`config.mk`:
```
export PLATFORM = ihp-sg13g2
export DESIGN_NAME = fetch_ctrl
export DESIGN_NICKNAME = d
export VERILOG_FILES = /design/src/rtl/fetch_pkg.sv /design/src/rtl/fetch_queue.sv /design/src/rtl/fetch_ctrl.sv
export SDC_FILE = /design/constraint.sdc
export NUM_CORES = 1
export LEC_CHECK = 0
export ABC_CLOCK_PERIOD_IN_PS = 3100
export CAP_MARGIN = 5
export CORE_MARGIN = 22
export CORE_UTILIZATION = 55
export CTS_BUF_LIST = sg13g2_buf_8
export CTS_CLUSTER_DIAMETER = 30
export DETAILED_ROUTE_END_ITERATION = 8
export DONT_BUFFER_PORTS = 1
export GPL_ROUTABILITY_DRIVEN = 0
export GPL_TIMING_DRIVEN = 0
export PLACE_DENSITY = 0.76
export SLEW_MARGIN = 20
export SYNTH_ARGS = -nofsm -noshare
export SYNTH_HDL_FRONTEND = slang
export SYNTH_SLANG_ARGS = --single-unit
```
`constraint.sdc`:
```
create_clock -name clk -period 3.1 [get_ports clk]
set_clock_uncertainty 0.05 [all_clocks]
set_input_delay 0.155 -clock clk [delete_from_list [all_inputs] [get_ports clk]]
set_output_delay 0.155 -clock clk [all_outputs]
set_load 0.05 [all_outputs]
```
`src/rtl/fetch_pkg.sv`:
```
// Shared fetch types and constants.
// State encoding, default halt word, PC step and queue entry width.
package fetch_pkg;

  typedef enum logic [1:0] {
    S_IDLE,
    S_FETCH,
    S_HOLD,
    S_HALT
  } state_t;

  localparam int XLEN = 32;
  localparam int QE_W = 2 * XLEN;

  localparam logic [XLEN-1:0] HALT_WORD_DEF = 32'hFFFF_FFFF;
  localparam logic [XLEN-1:0] PC_INC        = 32'd4;

endpackage

```
`src/rtl/fetch_queue.sv`:
```
// Two-entry prefetch FIFO with flush.
// Head always sits in mem[0]; pops shift mem[1] down.
module fetch_queue #(
  parameter int W = 64
) (
  input  logic         clk,
  input  logic         rst_n,
  input  logic         flush,
  input  logic         push,
  input  logic [W-1:0] push_data,
  input  logic         pop,
  output logic [W-1:0] head_data,
  output logic [1:0]   count,
  output logic         valid
);

  logic [W-1:0] mem [2];

  assign head_data = mem[0];
  assign valid     = (count != 2'd0);

  // Storage and occupancy; flush wins over push/pop.
  always_ff @(posedge clk or negedge rst_n) begin
    if (!rst_n) begin
      count  <= 2'd0;
      mem[0] <= '0;
      mem[1] <= '0;
    end else if (flush) begin
      count <= 2'd0;
    end else begin
      unique case (1'b1)
        push && !pop: begin
          mem[count[0]] <= push_data;
          count         <= count + 2'd1;
        end
        !push && pop: begin
          mem[0] <= mem[1];
          count  <= count - 2'd1;
        end
        push && pop: begin
          if (count == 2'd1) begin
            mem[0] <= push_data;
          end else begin
            mem[0] <= mem[1];
            mem[1] <= push_data;
          end
        end
        default: ;
      endcase
    end
  end

endmodule

```
`src/rtl/fetch_ctrl.sv`:
```
// Instruction fetch sequencer: PC, FSM, redirect and halt.
// Fetched {pc, word} pairs are buffered in fetch_queue.
module fetch_ctrl
  import fetch_pkg::*;
#(
  parameter int              ADDR_W    = XLEN,
  parameter logic [ADDR_W-1:0] RESET_PC  = '0,
  parameter logic [ADDR_W-1:0] HALT_WORD = ADDR_W'(HALT_WORD_DEF)
) (
  input  logic              clk,
  input  logic              rst_n,
  input  logic              en,
  output logic [ADDR_W-1:0] Read_addres,
  input  logic [ADDR_W-1:0] instruccion,
  input  logic              redirect,
  input  logic [ADDR_W-1:0] redirect_pc,
  output logic              inst_valid,
  output logic [ADDR_W-1:0] inst_out,
  output logic [ADDR_W-1:0] inst_pc,
  input  logic              inst_ready,
  output logic              halted,
  output logic              busy
);

  localparam logic [ADDR_W-1:0] PC0 =
    {RESET_PC[ADDR_W-1:2], 2'b00};

  state_t              state;
  state_t              nxt;
  logic [ADDR_W-1:0]   pc;
  logic [1:0]          count;
  logic [2*ADDR_W-1:0] head;
  logic                pop;
  logic                space;
  logic                push;
  logic                is_halt;

  assign Read_addres = pc;
  assign pop         = inst_valid & inst_ready;
  assign space       = (count != 2'd2) | pop;
  assign push        = (state == S_FETCH) & space & ~redirect;
  assign is_halt     = (instruccion == HALT_WORD);

  assign inst_pc  = head[2*ADDR_W-1:ADDR_W];
  assign inst_out = head[ADDR_W-1:0];

  // Next state; redirect overrides everything.
  always_comb begin
    nxt = state;
    if (redirect) begin
      nxt = en ? S_FETCH : S_IDLE;
    end else begin
      unique case (state)
        S_IDLE:  if (en) nxt = S_FETCH;
        S_FETCH: begin
          if (push && is_halt) nxt = S_HALT;
          else if (!en)        nxt = S_IDLE;
          else if (!space)     nxt = S_HOLD;
        end
        S_HOLD: begin
          if (!en)       nxt = S_IDLE;
          else if (space) nxt = S_FETCH;
        end
        S_HALT:  nxt = S_HALT;
        default: nxt = S_IDLE;
      endcase
    end
  end

  // State, PC and status flags.
  always_ff @(posedge clk or negedge rst_n) begin
    if (!rst_n) begin
      state  <= S_IDLE;
      pc     <= PC0;
      halted <= 1'b0;
      busy   <= 1'b0;
    end else begin
      state  <= nxt;
      halted <= (nxt == S_HALT);
      busy   <= (nxt == S_FETCH) || (nxt == S_HOLD);
      if (redirect) begin
        pc <= {redirect_pc[ADDR_W-1:2], 2'b00};
      end else if (push && !is_halt) begin
        pc <= pc + ADDR_W'(PC_INC);
      end
    end
  end

  fetch_queue #(
    .W (2*ADDR_W)
  ) u_q (
    .clk       (clk),
    .rst_n     (rst_n),
    .flush     (redirect),
    .push      (push),
    .push_data ({pc, instruccion}),
    .pop       (pop),
    .head_data (head),
    .count     (count),
    .valid     (inst_valid)
  );

endmodule

```
`ihp-sg13g2_excerpts/config.mk`:
```
# Some lines of ihp-sg13g2/config.mk
# A value set with ?= is a default, which the design's own settings replace.
export DONT_USE_CELLS += \
sg13g2_lgcp_1 \
sg13g2_sighold \
sg13g2_slgcp_1 \
sg13g2_dfrbp_2
export CORE_MARGIN ?= 17.5
export PLACE_DENSITY ?= 0.65
export MIN_ROUTING_LAYER    ?= Metal2
export MAX_ROUTING_LAYER    ?= Metal5
```
`ihp-sg13g2_excerpts/tech.lef`:
```
# Some lines of ihp-sg13g2/lef/sg13g2_tech.lef
LAYER Metal2
  TYPE ROUTING ;
  DIRECTION VERTICAL ;
  PITCH 0.48 ;
  WIDTH 0.20 ;
END Metal2
LAYER Metal3
  TYPE ROUTING ;
  DIRECTION HORIZONTAL ;
  PITCH 0.42 ;
  WIDTH 0.20 ;
END Metal3
LAYER Metal4
  TYPE ROUTING ;
  DIRECTION VERTICAL ;
  PITCH 0.48 ;
  WIDTH 0.20 ;
END Metal4
LAYER Metal5
  TYPE ROUTING ;
  DIRECTION HORIZONTAL ;
  PITCH 0.42 ;
  WIDTH 0.20 ;
END Metal5
# Some lines of ihp-sg13g2/lef/sg13g2_stdcell.lef
SITE CoreSite
  CLASS CORE ;
  SIZE 0.48 BY 3.78 ;
END CoreSite
```
`ihp-sg13g2_excerpts/setRC.tcl`:
```
# Some lines of ihp-sg13g2/setRC.tcl
# kohm/um and pF/um, for estimates until the routed wires are extracted.
set_layer_rc -layer Metal2 -resistance 2.53519E-03 -capacitance 1.69121E-04
set_layer_rc -layer Metal3 -resistance 1.54329E-03 -capacitance 1.82832E-04
set_layer_rc -layer Metal4 -resistance 6.31424E-04 -capacitance 1.66454E-04
set_layer_rc -layer Metal5 -resistance 6.84051E-04 -capacitance 8.57431E-05
set_wire_rc -signal -resistance 2.07259E-03 -capacitance 1.73072E-04
set_wire_rc -clock -resistance 2.48603E-03 -capacitance 1.44812E-04
```
`ihp-sg13g2_excerpts/cells.lib`:
```
/* An excerpt, not the whole library; the values are those that the flow read. Cells: for some kinds
   of gate, the type with the most instances after synthesis of run 1. It also covers part of the
   worst setup path after layout of run 1. Delay tables are given for some arcs of that path. Of an
   arc's conditions, only those that set its delay on the path are kept. The other tables are
   samples, cut to their first index points. Other cells, attributes and tables are omitted. */
/* ihp-sg13g2/lib/sg13g2_stdcell_typ_1p20V_25C.lib */
library (sg13g2_stdcell_typ_1p20V_25C) {
  delay_model : table_lookup;
  capacitive_load_unit (1,pf);
  leakage_power_unit : "1pW";
  time_unit : "1ns";
  voltage_unit : "1V";
  nom_temperature : 25;
  nom_voltage : 1.2;
  operating_conditions (sg13g2_stdcell_typ_1p20V_25C) {
    process : 1;
    temperature : 25;
    voltage : 1.2;
  }
  lu_table_template (TIMING_DELAY_7x7ds1) {
    variable_1 : input_net_transition;
    variable_2 : total_output_net_capacitance;
  }
  power_lut_template (passive_POWER_7x1ds1) {
    variable_1 : input_transition_time;
  }
  cell (sg13g2_buf_1) {
    area : 7.2576;
    cell_leakage_power : 110.317;
    pin (X) {
      direction : "output";
      function : "A";
    }
    pin (A) {
      direction : "input";
      capacitance : 0.00226339;
      rise_capacitance : 0.00229273;
      fall_capacitance : 0.00223405;
    }
  }
  cell (sg13g2_buf_4) {
    area : 14.5152;
    pin (X) {
      direction : "output";
      function : "A";
      timing () {
        related_pin : "A";
        timing_sense : positive_unate;
        timing_type : combinational;
        cell_rise (TIMING_DELAY_7x7ds1) {
          index_1 ("0.0186, 0.0966, 0.174, 0.3294, 0.6408, 1.263, 2.5074");
          index_2 ("0.001, 0.0936, 0.156, 0.2592, 0.432, 0.72, 1.2");
          values ( \
            "0.0708627, 0.146472, 0.190494, 0.262318, 0.382614, 0.582578, 0.915767", \
            "0.112562, 0.189354, 0.233147, 0.305124, 0.425221, 0.625319, 0.958699", \
            "0.142069, 0.221334, 0.264958, 0.336668, 0.456993, 0.657009, 0.989728", \
            "0.186016, 0.270647, 0.313167, 0.384914, 0.504516, 0.704125, 1.03711", \
            "0.250398, 0.343617, 0.387176, 0.458528, 0.576566, 0.774763, 1.10751", \
            "0.343592, 0.452729, 0.497676, 0.567669, 0.685707, 0.882699, 1.21466", \
            "0.476174, 0.609273, 0.659483, 0.731131, 0.84833, 1.04444, 1.3752" \
          );
        }
      }
    }
    pin (A) {
      direction : "input";
      capacitance : 0.00370215;
      rise_capacitance : 0.0038592;
      fall_capacitance : 0.00354511;
    }
  }
  cell (sg13g2_dfrbpq_1) {
    area : 48.9888;
    cell_leakage_power : 510.516;
    pin (Q) {
      direction : "output";
      function : "IQ";
      timing () {
        related_pin : "CLK";
        timing_sense : non_unate;
        timing_type : rising_edge;
        cell_rise (TIMING_DELAY_7x7ds1) {
          index_1 ("0.0186, 0.0966, 0.174, 0.3294, 0.6408, 1.263, 2.5074");
          index_2 ("0.001, 0.0234, 0.039, 0.0648, 0.108, 0.18, 0.3");
          values ( \
            "0.156312, 0.221556, 0.264872, 0.336742, 0.456284, 0.655461, 0.98727", \
            "0.193883, 0.259702, 0.303134, 0.374646, 0.494267, 0.693571, 1.02603", \
            "0.219552, 0.28525, 0.328671, 0.400172, 0.519756, 0.718981, 1.05283", \
            "0.258003, 0.323679, 0.367198, 0.438686, 0.558207, 0.75734, 1.0894", \
            "0.313349, 0.378983, 0.422406, 0.494019, 0.613563, 0.812697, 1.14462", \
            "0.389671, 0.455303, 0.498808, 0.570266, 0.689911, 0.889149, 1.22102", \
            "0.492522, 0.55849, 0.601935, 0.673454, 0.793027, 0.992345, 1.32417" \
          );
        }
      }
    }
    pin (CLK) {
      direction : "input";
      capacitance : 0.00276968;
      rise_capacitance : 0.00296935;
      fall_capacitance : 0.00253673;
      internal_power () {
        rise_power (passive_POWER_7x1ds1) {
          index_1 ("0.0186, 0.0966, 0.174");
          values ( \
            "0.0110468, 0.0106605, 0.0106869" \
          );
        }
      }
    }
    pin (D) {
      direction : "input";
      capacitance : 0.00141962;
      rise_capacitance : 0.00140953;
      fall_capacitance : 0.00142972;
    }
    pin (RESET_B) {
      direction : "input";
      capacitance : 0.00508666;
      rise_capacitance : 0.00509659;
      fall_capacitance : 0.00507838;
    }
    ff (IQ,IQN) {
      clear : "RESET_B'";
      clocked_on : "CLK";
      next_state : "D";
    }
  }
  cell (sg13g2_mux2_1) {
    area : 18.144;
    cell_leakage_power : 246.339;
    pin (X) {
      direction : "output";
      function : "(!S*A0)+(S*A1)";
      timing () {
        related_pin : "S";
        timing_sense : negative_unate;
        timing_type : combinational;
        when : "(A0 * !A1)";
        cell_fall (TIMING_DELAY_7x7ds1) {
          index_1 ("0.0186, 0.0966, 0.174, 0.3294, 0.6408, 1.263, 2.5074");
          index_2 ("0.001, 0.0234, 0.039, 0.0648, 0.108, 0.18, 0.3");
          values ( \
            "0.138607, 0.204684, 0.240811, 0.299048, 0.395457, 0.555442, 0.821987", \
            "0.171992, 0.237997, 0.274246, 0.332492, 0.428918, 0.58914, 0.855724", \
            "0.193266, 0.259153, 0.295551, 0.353757, 0.450214, 0.610351, 0.876965", \
            "0.223782, 0.289763, 0.326061, 0.384371, 0.480781, 0.640974, 0.90745", \
            "0.268417, 0.334422, 0.370815, 0.429111, 0.525507, 0.685743, 0.952196", \
            "0.330238, 0.396961, 0.433315, 0.491585, 0.588106, 0.748273, 1.01484", \
            "0.412935, 0.481315, 0.517845, 0.576458, 0.672935, 0.833431, 1.0999" \
          );
        }
      }
    }
    pin (A0) {
      direction : "input";
      capacitance : 0.00278055;
      rise_capacitance : 0.00282301;
      fall_capacitance : 0.00273808;
    }
    pin (A1) {
      direction : "input";
      capacitance : 0.00288461;
      rise_capacitance : 0.0029269;
      fall_capacitance : 0.00284232;
    }
    pin (S) {
      direction : "input";
      capacitance : 0.00505031;
      rise_capacitance : 0.00509659;
      fall_capacitance : 0.00500403;
    }
  }
  cell (sg13g2_nor2b_1) {
    area : 9.072;
    cell_leakage_power : 130.258;
    pin (Y) {
      direction : "output";
      function : "!(A+!B_N)";
    }
    pin (A) {
      direction : "input";
      capacitance : 0.00292348;
      rise_capacitance : 0.00299738;
      fall_capacitance : 0.00284958;
    }
    pin (B_N) {
      direction : "input";
      capacitance : 0.00226593;
      rise_capacitance : 0.00229613;
      fall_capacitance : 0.00223574;
    }
  }
}
```
Word-level counts from Yosys, hierarchy flattened
Index checks and enable logic that the tools add are counted.
{"block": "word_totals", "ff_bits": 166, "latch_bits": 0, "mem_bits_rw": 0, "mem_bits_ro": 0, "inputBits": 69, "output_inout_bits": 99, "elab_cells": 66, "n_memories": 0}
{"block": "classes", "addsub": 3, "n_mul": 0, "n_div": 0, "magnitude_cmp": 2, "eq_ne": 10, "n_shift": 0, "muxes": 20, "bitwise_logic": 6, "reduce_logical": 18}
{"op": "$mux 64", "n": 3}
{"op": "$pmux 64 s3", "n": 1}
{"op": "$bwmux 128", "n": 1}
{"op": "$pmux 64 s2", "n": 1}
{"op": "$demux 64 s1", "n": 1}
{"op": "$mux 32", "n": 2}
{"op": "$add 32x3->32 const B", "n": 1}
{"op": "$eq 32x32->1 const B", "n": 1}
{"op": "$mux 2", "n": 8}
{"op": "$eq 2x2->1 const B", "n": 4}
{"op": "$pmux 2 s4", "n": 1}
{"op": "$eq 2x1->1 const B", "n": 3}
{"op": "$logic_and 1x1->1", "n": 6}
{"op": "$reduce_bool 2->1", "n": 3}
{"op": "$reduce_bool 3->1", "n": 2}
{"op": "$ne 2x2->1 const B", "n": 2}
{"op": "$pmux 2 s2", "n": 1}
{"op": "$and 1x1->1", "n": 3}
{"op": "$logic_not 1->1", "n": 3}
{"op": "$reduce_and 3->1", "n": 1}
{"op": "$add 2x1->2 const B", "n": 1}
{"op": "$ge 2x2->1 const B", "n": 1}
{"op": "$logic_not 2->1", "n": 1}
{"op": "$lt 2x1->1 const B", "n": 1}
{"op": "7 further kinds", "n": 7}

Depth between registers and ports, before layout
Gate-level depths: netlist of run 1.
{"block": "depth", "ltp_word": 11, "ltp_mapped": 10, "mapped_depth_nobuf": 6}

Modules after synthesis
From an unflattened synthesis of run 1, not the netlist that was laid out.
{"block": "hier_totals", "hier_cells": 951, "area_unflattened_um2": 15703.4}
{"mod": "fetch_queue", "n_inst": 1, "cells_each": 653, "area_each_um2": 11481.5, "seq_area_each_um2": 6368.5}
{"mod": "fetch_ctrl", "n_inst": 1, "cells_each": 298, "area_each_um2": 4221.9, "seq_area_each_um2": 1665.6}

Worst setup path after synthesis of run 1
Ideal clock, no wire load.
{"block": "synth_timing", "kind": "reg2reg", "startpoint": "reg pc[2] (netlist: Read_addres[2])", "endpoint": "reg pc[30] (netlist: Read_addres[30])", "setup_ns": 0.122, "arrival_time_ns": 1.332, "required_time_ns": 2.928, "path_slack_ns": 1.596, "stages_incl_launch_ff": 8, "n_path_buf": 1, "synth_period_minus_slack_ns": 1.504, "path_cell_list": "dfrbpq_1 -> buf_8 -> nand3_1 -> nor4_2 -> nor2b_2 -> nand4_1 -> xnor2_1 -> mux2_1"}
{"block": "synth_between", "elab_chain_cells": 3}
{"element": "start: declaration", "line_no": "fetch_ctrl.sv:30", "text": "logic [ADDR_W-1:0] pc;"}
{"element": "start signal: assignment", "line_no": "fetch_ctrl.sv:82", "text": "pc <= {redirect_pc[ADDR_W-1:2], 2'b00};"}
{"element": "start signal: assignment", "line_no": "fetch_ctrl.sv:84", "text": "pc <= pc + ADDR_W'(PC_INC);"}
{"element": "$add 32x3->32", "line_no": "fetch_ctrl.sv:84"}
{"element": "$mux 32", "line_no": "fetch_ctrl.sv:83", "text": "end else if (push && !is_halt) begin"}
{"element": "$mux 32", "line_no": "fetch_ctrl.sv:81", "text": "if (redirect) begin"}
Every way passes these cells. The select of a mux whose other input is x is not followed.
A chain may end at the register's enable or synchronous reset.

Final worst setup path of run 1
{"block": "layout_timing", "startpoint": "reg u_q.count[1]", "endpoint": "reg u_q.mem, in the netlist u_q.head_data[50]"}
{"block": "layout_between", "elab_chain_cells": 9, "elab_cells_between_ends": 16, "cone_classes": "2 x eq/ne; 2 x mux; 4 x bitwise; 8 x reduce/logical"}
{"element": "start: declaration", "line_no": "fetch_queue.sv:13", "text": "output logic [1:0] count,"}
{"element": "start signal: assignment", "line_no": "fetch_queue.sv:34", "text": "count <= count + 2'd1;"}
{"element": "start signal: assignment", "line_no": "fetch_queue.sv:38", "text": "count <= count - 2'd1;"}
{"element": "$reduce_bool 2->1", "line_no": "fetch_queue.sv:20", "text": "assign valid = (count != 2'd0);"}
{"element": "$and 1x1->1", "line_no": "fetch_ctrl.sv:39", "text": "assign pop = inst_valid & inst_ready;"}
{"element": "$or 1x1->1", "line_no": "fetch_ctrl.sv:40", "text": "assign space = (count != 2'd2) | pop;"}
{"element": "$and 1x1->1 (2 in a row)", "line_no": "fetch_ctrl.sv:41", "text": "assign push = (state == S_FETCH) & space & ~redirect;"}
{"element": "$logic_not 1->1", "line_no": "fetch_queue.sv:36", "text": "!push && pop: begin"}
{"element": "$logic_and 1x1->1", "line_no": "fetch_queue.sv:36"}
{"element": "$reduce_bool 3->1 (no line)"}
{"element": "$reduce_and 2->1 (no line)"}
{"element": "end signal: indexed assignment", "line_no": "fetch_queue.sv:33", "text": "mem[count[0]] <= push_data;"}
{"element": "end: declaration", "line_no": "fetch_queue.sv:17", "text": "logic [W-1:0] mem [2];"}
Several ways; a longest one is shown, not always the timed one.

Cells and area after synthesis of run 1, for the excerpt's cell types
{"cell_type": "mux2_1", "n": 188, "total_area_um2": 3411.1}
{"cell_type": "dfrbpq_1", "n": 161, "total_area_um2": 7887.2}
{"cell_type": "buf_1", "n": 81, "total_area_um2": 587.9}
{"cell_type": "nor2b_1", "n": 63, "total_area_um2": 571.5}
{"cell_type": "buf_4", "n": 9, "total_area_um2": 130.6}
{"cell_type": "types not in the excerpt (26)", "n": 208, "total_area_um2": 2070.2}
{"cell_type": "total", "n": 710, "total_area_um2": 14658.5}

Cell delays on the worst setup path of the routed design of run 1
Loads are pin plus wire capacitance. Wire resistance can move a delay away from a plain table lookup.
{"block": "layout_launch", "kind": "reg2reg", "launch_clk_at_ns": 0.2988}
{"cell_type": "dfrbpq_1", "arc": "CLK->Q", "edge_in_out": "rise->rise", "wire_delay_in_ns": 0.0000, "input_slew_ns": 0.0251, "output_load_pF": 0.0050, "arc_delay_ns": 0.1711}
{"cell_type": "buf_4", "arc": "A->X", "edge_in_out": "rise->rise", "wire_delay_in_ns": 0.0000, "input_slew_ns": 0.0315, "output_load_pF": 0.0290, "arc_delay_ns": 0.1006}
{"cell_type": "nand2b_1", "arc": "B->Y", "edge_in_out": "rise->fall", "wire_delay_in_ns": 0.0001, "input_slew_ns": 0.0445, "output_load_pF": 0.0144, "arc_delay_ns": 0.1045}
{"cell_type": "o21ai_1", "arc": "A2->Y", "edge_in_out": "fall->rise", "wire_delay_in_ns": 0.0001, "input_slew_ns": 0.0950, "output_load_pF": 0.0047, "arc_delay_ns": 0.1147}
{"cell_type": "buf_4", "arc": "A->X", "edge_in_out": "rise->rise", "wire_delay_in_ns": 0.0000, "input_slew_ns": 0.0908, "output_load_pF": 0.0086, "arc_delay_ns": 0.1158}
{"cell_type": "buf_1", "arc": "A->X", "edge_in_out": "rise->rise", "wire_delay_in_ns": 0.0000, "input_slew_ns": 0.0292, "output_load_pF": 0.0496, "arc_delay_ns": 0.1926}
{"cell_type": "o21ai_1", "arc": "A2->Y", "edge_in_out": "rise->fall", "wire_delay_in_ns": 0.0009, "input_slew_ns": 0.2068, "output_load_pF": 0.0042, "arc_delay_ns": 0.0969}
{"cell_type": "nand2b_1", "arc": "B->Y", "edge_in_out": "fall->rise", "wire_delay_in_ns": 0.0000, "input_slew_ns": 0.0568, "output_load_pF": 0.0048, "arc_delay_ns": 0.0512}
{"cell_type": "buf_2", "arc": "A->X", "edge_in_out": "rise->rise", "wire_delay_in_ns": 0.0000, "input_slew_ns": 0.0403, "output_load_pF": 0.0086, "arc_delay_ns": 0.0781}
{"cell_type": "buf_1", "arc": "A->X", "edge_in_out": "rise->rise", "wire_delay_in_ns": 0.0001, "input_slew_ns": 0.0296, "output_load_pF": 0.0709, "arc_delay_ns": 0.2517}
{"cell_type": "buf_2", "arc": "A->X", "edge_in_out": "rise->rise", "wire_delay_in_ns": 0.0016, "input_slew_ns": 0.2922, "output_load_pF": 0.0218, "arc_delay_ns": 0.1786}
{"cell_type": "buf_1", "arc": "A->X", "edge_in_out": "rise->rise", "wire_delay_in_ns": 0.0002, "input_slew_ns": 0.0622, "output_load_pF": 0.0736, "arc_delay_ns": 0.2731}
{"cell_type": "mux2_1", "arc": "S->X", "edge_in_out": "rise->fall", "wire_delay_in_ns": 0.0025, "input_slew_ns": 0.3031, "output_load_pF": 0.0048, "arc_delay_ns": 0.2297}
{"block": "layout_capture", "arrival_time_ns": 2.2633, "required_time_ns": 3.2305, "path_slack_ns": 0.9672}

==> parameters.txt, run 1 <==
Parameter                              Value

Outcome
  Result of the run    finished with violations
  Violations in the final reports    negative hold slack, max-fanout violations

Yosys
  Mapped Cells    710
  Netlist Area Pre-Place    14700 sq um
  Mean Syn Cell Area    20.6 sq um
  #FFs+latches synth    161
  Number of different library cells in the post-synthesis netlist    31
  Sequential-to-total area share from yosys stat    53.8%
  Warning count from the yosys run    1
  Most used DFF post-synth    dfrbpq_1

Routing
  DRC violation total after the first TritonRoute iteration    299
  Antenna violation net count after detailed routing    0
  Routed WL    31300 microns
  DRC errors left    0
  Count of vias placed by the detailed router    5638
  Vias per cell    6.51
  Routed wire length per instance    36.1 microns
  First-pass iteration count of the detailed router    6

CTS
  TritonCTS Buffers    49
  CTS tree    done
  Worst-path clk slew    0.03 ns
  Number of setup buffers added after CTS    0
  CTS root buffer    buf_8
  H-tree level count    5
  Number of buffers inserted for hold repair after clock tree synthesis    64
  Clock insertion delay at the later pin of the skew report    0.30 ns
  Sinks on the clock net    161
  Post-cts repair resize count    0
  CTS Buffer Depth    3

Floorplanning
  Die span in x    207 microns
  Die outline height    207 microns
  Core Region    26400 sq um
  Boundary Pins    168
  Row count    43
  Full die area    43000 sq um
  Inserted tap cell count    0
  Effective utilization at floorplan    55.4%

Timing
  Slew of the pin with the lowest slew margin    0.616 ns
  Number of setup violations in the final report    0
  Final period demand of the worst path    2.13 ns
  Sum Neg Setup Slack    0 ns
  Final worst-path cycle share    68.8%
  Post-Route Hold Slack    -0.0689 ns
  Unrepaired setup endpoints after global routing    no
  Upper clock frequency limit    0.469 GHz
  Number of max-fanout violations in the final report    1
  Slew Limit Headroom    75.4%
  Final Max Tran Viols    0
  Number of endpoints with negative hold slack in the final report    142

Global route
  Metal2 global-route usage    23.8%
  Top Usage Layer GRT    Metal2
  First-pass GRT wire length    47300 microns
  Global-route total usage across every layer    9.78%
  Largest net degree at the start of global routing    144
  Number of antenna violations at the first check in global routing    0
  Vias in the first global route    6178
  Metal4 track utilization from global routing    0.282%
  Grt Metal3 use    16.0%
  Gr ovfl total    0

Cells and area
  Filler cells    1177
  Synth-to-Final Area Change    17.1%
  Non-filler instance count after layout    866
  Fin nets    936
  Share of the core filled with cells    64.9%
  Proportion of layout cells with a drive suffix above 1    9.47%
  Commonest non-fill, non-tap cell in the layout    mux2_1
  Antenna Diode Count    0
  Most frequent cells in the layout    188 x mux2_1, 161 x dfrbpq_1, 122 x buf_1

Min path
  Hold Crit Class    in -> async

Flow run
  Max cap viols    0

Power
  Peak VDD IR    0.00337 V
  Reported leakage power    726 nW
  Power density normalized to cell area    391 nW/um^2

Critical path
  Crit path max fanout    8
  Critical Path Most Common Cell    buf_1
  Worst setup startpoint    u_q.count[1]
  Cell-by-cell listing of the critical path    buf_4 > nand2b_1 > o21ai_1 > buf_4 > buf_1 > o21ai_1 > nand2b_1 > buf_2 > buf_1 > buf_2 > buf_1 > mux2_1
  R2R Path Start    u_q.count[1]
  Worst-path cell with the longest stage delay    buf_1
  Critical path start-end classification    reg -> reg
  Top delay family on crit path    buffers and inverters
  CP required    3.23 ns
  Combined buffer and inverter count along the critical path    7
  Arrival time reported for the critical path endpoint    2.26 ns
  Maximum cell stage delay along the critical path    0.27 ns
  Endpoint kind of the worst setup timing path    register
  Category of the worst setup path launch point    register

Placed design
  Number of buffers inserted by port buffering    0
  Detailed placer's ending HPWL    22100 microns
  Count of placed standard cells including taps    749
[power breakdown]
part / internal, mW / total (mW) / switching, mW
registers: 3.51 / 3.78 / 0.269
logic: 0.501 / 1.15 / 0.653
clock network: 1.16 / 1.79 / 0.629
[Yosys cell counts, drive strengths merged (2+ instances only)]
| cell | n | share of area, % |
|---|---|---|
| xnor2 | 5 | 0.50 |
| mux2 | 188 | 23 |
| and3 | 3 | 0.26 |
| inv | 6 | 0.22 |
| nand3 | 12 | 0.74 |
| nand2 | 40 | 2.0 |
| xor2 | 26 | 2.6 |
| nand2b | 2 | 0.12 |
| o21ai | 34 | 2.1 |
| a21oi | 4 | 0.28 |
| nor4 | 5 | 0.45 |
| or2 | 2 | 0.12 |
| buf | 109 | 6.2 |
| nand4 | 25 | 1.9 |
| nor2 | 8 | 0.40 |
| dfrbpq | 161 | 54 |
| and2 | 9 | 0.56 |
| nor2b | 65 | 4.1 |
[routing by layer]
| metal | vias up | wire, microns |
|---|---|---|
| Metal1 | 2825 | - |
| Metal2 | 2707 | 16100 |
| Metal3 | 106 | 14400 |
| Metal4 | 0 | 785 |
| Metal5 | - | 0 |
[metrics by stage]
| stage | hold WS (ns) | total power [mW] | instance area (sq um) | worst slack [ns] |
|---|---|---|---|---|
| finish | -0.0689 | 6.72 | 17200 | 0.967 |
| global route | 0.0204 | 6.95 | 17200 | 0.774 |
| CTS | 0.00278 | 6.75 | 17100 | 0.936 |
| detailed placement | 0.210 | 4.91 | 14900 | 0.941 |
| global placement | 0.209 | 4.85 | 14700 | 1.28 |
| floorplan | 0.202 | 4.68 | 14700 | 1.60 |
[worst paths after layout]
check / cells past startpoint / end / slack (ns)
setup reg to reg: 12 / u_q.head_data[50] / 0.97
hold reg to reg: 1 / u_q.head_data[33] / 0.23
min in group clk: 4 / u_q.count[1] / 0.03
hold / removal: 0 / u_q.mem[49] / -0.07
max in group asynchronous: 3 / u_q.mem[59] / 2.24
setup / recovery: 12 / u_q.head_data[50] / 0.97
[area by class of cell]
class                      count  area [sq um]  area share, %
buffer                       109           905           5.27
clock buffer                  49          1160           6.73
clock inverter                 1          5.44         0.0317
inverter                       6          32.7          0.190
multi-input combinational    433          5830           33.9
sequential                   161          7890           45.9
tie                            2          14.5         0.0845
timing repair buffer         105          1340           7.82
[cells by family (layout without fill, tap and decap cells)]
logic type	after synthesis	after routing	synth area share, %
muxes	188	188	23.3
and+or+nand+nor	175	175	10.9
DFF	161	161	53.8
buffers and inverters	115	270	6.40
AOI/OAI and AO/OA	39	39	2.48
xor gates and xnor gates	31	31	3.07
other	1	2	0.0495
[state kept, by name, indices dropped and copies added (netlist names)]
name and cells:
halted 1, busy 1, state 2, u_q.head_data 63, u_q.mem 62, u_q.count 2
Read_addres 30
(Power assumes the default switching activity.)
==> run 2, diff against run 1 <==
Settings changed: ABC_CLOCK_PERIOD_IN_PS 3100 to 1800, PLACE_DENSITY 0.76 to 0.79.
Clock period 3.1 ns to 1.8 ns, I/O delays scaled along.
==> parameters.txt, run 2 (same netlist as run 1, synthesis figures left out) <==
Parameter                              Value

Outcome
  Result of the run    finished with violations
  Violations in the final reports    negative hold slack, max-fanout violations

Cells and area
  Antenna Diode Count    0
  Proportion of layout cells with a drive suffix above 1    13.7%
  Fin nets    944
  Commonest non-fill, non-tap cell in the layout    mux2_1
  Non-filler instance count after layout    874
  Max FFs per register    63
  Filler cells    1130
  Most frequent cells in the layout    188 x mux2_1, 150 x dfrbpq_1, 101 x buf_1
  Synth-to-Final Area Change    19.4%

Routing
  DRC errors left    0
  Vias per cell    6.50
  Count of vias placed by the detailed router    5679
  Antenna violation net count after detailed routing    0
  First-pass iteration count of the detailed router    4
  Routed WL    31500 microns
  Routed wire length per instance    36.1 microns
  DRC violation total after the first TritonRoute iteration    320

Timing
  Final worst-path cycle share    96.9%
  Worst setup slack after layout    0.0566 ns
  Final period demand of the worst path    1.74 ns
  Post-Route Hold Slack    -0.0249 ns
  Slew of the pin with the lowest slew margin    0.705 ns
  Number of setup violations in the final report    0
  Sum Neg Setup Slack    0 ns
  Number of max-fanout violations in the final report    4
  Final Max Tran Viols    0
  Upper clock frequency limit    0.574 GHz
  Slew Limit Headroom    71.9%
  Number of endpoints with negative hold slack in the final report    46

Power
  Proportion of power drawn by flip-flops and latches    55.9%
  Tot Pwr    11.7 mW
  Peak VDD IR    0.0121 V
  Combinational power share    17.8%
  Internal Pwr Total    8.94 mW
  Power density normalized to cell area    666 nW/um^2
  Reported leakage power    723 nW
  Clk network pwr share    26.3%
  Switching share of total power    23.3%
  Power spent charging and discharging nets    2.72 mW

Global route
  Number of antenna violations at the first check in global routing    0
  Vias in the first global route    6101
  Gr ovfl total    0
  Metal2 global-route usage    24.3%
  Largest net degree at the start of global routing    162
  First-pass GRT wire length    46700 microns
  Grt Metal3 use    15.6%
  Top Usage Layer GRT    Metal2
  Metal4 track utilization from global routing    0.188%
  Global-route total usage across every layer    9.77%

Placed design
  Setup slack after placement    -0.308 ns
  Count of placed standard cells including taps    749
  Detailed placer's ending HPWL    22000 microns
  Number of buffers inserted by port buffering    0

Floorplanning
  Die outline height    207 microns
  Die span in x    207 microns
  Core Region    26400 sq um
  Boundary Pins    168
  Effective utilization at floorplan    55.4%
  Row count    43
  Full die area    43000 sq um
  Inserted tap cell count    0

CTS
  CTS root buffer    buf_8
  H-tree level count    5
  CTS tree    done
  Sinks on the clock net    161
  Worst-path clk slew    0.03 ns
  CTS Buffer Depth    3
  Clock insertion delay at the later pin of the skew report    0.30 ns
  TritonCTS Buffers    49

Critical path
  Critical path start-end classification    reg -> reg
  Endpoint kind of the worst setup timing path    register
  Category of the worst setup path launch point    register
  Arrival time reported for the critical path endpoint    1.87 ns
  Crit path max fanout    7
  CP required    1.93 ns

Flow run
  Max cap viols    0

Min path
  Hold Crit Class    in -> async
==> run 2: layout make-up <==
class                      instances  area, sq um  area share (%)
clock buffer                      49         1160            6.60
inverter                           6         32.7           0.187
tie                                2         14.5          0.0829
timing repair buffer             113         1640            9.37
clock inverter                     1         5.44          0.0311
multi-input combinational        433         5830            33.3
buffer                           109          920            5.25
sequential                       161         7910            45.2
==> run 2: metrics by stage <==
stage	util [%]	area, sq um
CTS	65.2	17200
global placement	55.5	14700
detailed placement	56.5	14900
global route	66.2	17500
finish	66.2	17500
floorplan	-	14700
==> run 2: worst paths after layout <==
path | startpoint | end | slack, ns | cells past startpoint
worst min-delay path | rst_n | Read_addres[29] | -0.02 | 1
worst max register to register | Read_addres[14] | Read_addres[29] | 0.06 | 8
min in group clk | instruccion[14] | u_q.head_data[14] | 0.04 | 3
max in group asynchronous | rst_n | u_q.head_data[37] | 0.82 | 1
worst max-delay path | Read_addres[14] | Read_addres[29] | 0.06 | 8
worst min register to register | u_q.mem[58] | u_q.mem[58] | 0.23 | 2
==> run 2: worst max-delay path: stages, from the launching register on <==
cell      delay [ns]
dfrbpq_1        0.33
buf_2           0.19
nand4_1         0.13
buf_4           0.12
nor4_1          0.19
and2_1          0.16
nand4_1         0.15
xnor2_1         0.14
mux2_1          0.15
==> run 2: power by group through the flow <==
stage / Combinational [mW] / Sequential, mW / Clock [mW]
3_5_place_dp: 1.90 / 6.55 / 0
6_report: 2.07 / 6.52 / 3.07
2_1_floorplan: 1.66 / 6.41 / 0
3_3_place_gp: 1.84 / 6.51 / 0
4_1_cts: 2.01 / 6.52 / 3.07
5_1_grt: 2.21 / 6.59 / 3.23
==> run 2: routing by layer <==
metal	vias to the layer above	wire length, microns
Metal1	2836	-
Metal2	2721	16500
Metal3	120	14200
Metal4	2	832
Metal5	-	5
==> run 2: timing repair <==
action                                  4_1_cts  5_1_grt
endpoints found under the hold margin       212       93
hold buffers                                 65        4
endpoints found under the setup margin      110      108
setup buffers                                 0        6
pin swaps                                     0        3
gates resized for setup                      32       20
==> run 3, diff against run 2 <==
==> constraint.sdc (replaced) <==
create_clock -name clk -period 1.8 [get_ports clk]
set_clock_uncertainty 0.05 [all_clocks]
set_input_delay 0.27 -clock clk [delete_from_list [all_inputs] [get_ports clk]]
set_output_delay 0.27 -clock clk [all_outputs]
set_load 0.05 [all_outputs]
==> parameters.txt, run 3 (same netlist as run 1, synthesis figures left out) <==
Parameter                              Value

Outcome
  Result of the run    finished with violations
  Violations in the final reports    max-fanout violations

Floorplanning
  Full die area    43000 sq um
  Die outline height    207 microns
  Boundary Pins    168
  Core Region    26400 sq um
  Inserted tap cell count    0
  Row count    43
  Effective utilization at floorplan    55.4%
  Die span in x    207 microns

Global route
  Number of antenna violations at the first check in global routing    0
  Gr ovfl total    0
  First-pass GRT wire length    43700 microns
  Largest net degree at the start of global routing    162
  Global-route total usage across every layer    9.17%
  Vias in the first global route    5761

Power
  Clk network pwr share    26.6%
  Power density normalized to cell area    697 nW/um^2
  Power spent charging and discharging nets    2.63 mW
  Reported leakage power    761 nW
  Proportion of power drawn by flip-flops and latches    56.7%
  Peak VDD IR    0.00542 V
  Tot Pwr    11.5 mW
  Switching share of total power    22.9%
  Combinational power share    16.7%
  Internal Pwr Total    8.87 mW

Placed design
  Detailed placer's ending HPWL    22000 microns
  Placed inst area    14900 sq um
  Number of buffers inserted by port buffering    0

Cells and area
  Share of the core filled with cells    62.3%
  Fin nets    880
  Commonest non-fill, non-tap cell in the layout    mux2_1
  Most frequent cells in the layout    188 x mux2_1, 147 x dfrbpq_1, 98 x buf_1
  Antenna Diode Count    0
  Fin area    16500 sq um
  Proportion of layout cells with a drive suffix above 1    15.1%
  Max FFs per register    63
  Synth-to-Final Area Change    12.5%

CTS
  CTS root buffer    buf_8
  Sinks on the clock net    161
  CTS Buffer Depth    3
  Clock insertion delay at the later pin of the skew report    0.30 ns
  CTS tree    done
  TritonCTS Buffers    49
  Worst-path clk slew    0.03 ns
  H-tree level count    5

Critical path
  Maximum cell stage delay along the critical path    0.33 ns
  Endpoint kind of the worst setup timing path    register
  CP required    1.93 ns
  Top delay family on crit path    simple AND/OR/NAND/NOR gates
  Cell-by-cell listing of the critical path    buf_2 > nand4_1 > buf_4 > nor4_1 > and2_1 > nand4_1 > xnor2_1 > mux2_1
  Critical Path Most Common Cell    nand4_1
  Arrival time reported for the critical path endpoint    1.85 ns
  Combined buffer and inverter count along the critical path    2
  Category of the worst setup path launch point    register
  Worst-path cell with the longest stage delay    dfrbpq_1
  Crit path max fanout    7
  Critical path start-end classification    reg -> reg

Routing
  Antenna violation net count after detailed routing    0
  Count of vias placed by the detailed router    5395
  Routed wire length per instance    36.3 microns
  Vias per cell    6.66
  First-pass iteration count of the detailed router    4
  Routed WL    29400 microns
  DRC violation total after the first TritonRoute iteration    358
  DRC errors left    0

Timing
  Number of setup violations in the final report    0
  Number of max-fanout violations in the final report    1
  Slew Limit Headroom    83.8%
  Final worst-path cycle share    95.7%
  Slew of the pin with the lowest slew margin    0.407 ns
  Final Max Tran Viols    0
  Upper clock frequency limit    0.581 GHz
  Number of endpoints with negative hold slack in the final report    0
  Final period demand of the worst path    1.72 ns

Min path
  Hold Crit Class    in -> reg

Flow run
  Max cap viols    0
## run 3: worst paths after layout
path                                 start               to  slack, ns  cells after the start
max                        Read_addres[14]  Read_addres[29]       0.08                      8
min                        redirect_pc[28]  Read_addres[28]       0.02                      2
max reg2reg                Read_addres[14]  Read_addres[29]       0.08                      8
min reg2reg                    u_q.mem[58]      u_q.mem[58]       0.23                      2
max in group asynchronous            rst_n      u_q.mem[58]       1.46                      0
min in group asynchronous            rst_n     u_q.count[1]       0.03                      0
## run 3: power groups by stage
| stage | registers, mW | logic [mW] | clock network (mW) |
|---|---|---|---|
| 2_1_floorplan | 6.41 | 1.66 | 0 |
| 3_3_place_gp | 6.51 | 1.84 | 0 |
| 3_5_place_dp | 6.55 | 1.90 | 0 |
| 4_1_cts | 6.52 | 1.92 | 3.07 |
| 5_1_grt | 6.59 | 2.05 | 3.23 |
| 6_report | 6.52 | 1.92 | 3.06 |
## run 3: final cells by class
class,instances,area (sq um)
fillers,1217,9960
clock inverters,1,5.44
tie cells,2,14.5
plain buffers,109,925
flip-flops and latches,161,7910
clock buffers,49,1160
repair buffers,49,595
multi-input cells,433,5840
inverters,6,32.7
## run 3: metal layers
layer   wire length [microns]  track usage (%)
Metal5                      0                0
Metal4                    830           0.0835
Metal2                  15100             22.5
Metal3                  13500             14.9
## run 3: timing repair
action	4_1_cts	5_1_grt
setup buffers	0	3
endpoints found under the setup margin	110	118
resized for setup	32	30
pin swaps	0	2
endpoints found under the hold margin	3	5
hold buffers	3	5
## run 3: metrics by stage
| step | instances | TNS (ns) | hold slack (ns) | setup WS [ns] |
|---|---|---|---|---|
| 6_report | 810 | 0 | 0.0185 | 0.0780 |
| 5_1_grt | 810 | -0.0274 | 0.00140 | -0.0274 |
| 4_1_cts | 802 | 0 | 0.000333 | 0.00573 |
| 3_5_place_dp | 749 | -27.89 | 0.227 | -0.308 |
| 3_3_place_gp | 711 | -2.09 | 0.221 | -0.109 |
| 2_1_floorplan | 711 | 0 | 0.211 | 0.296 |
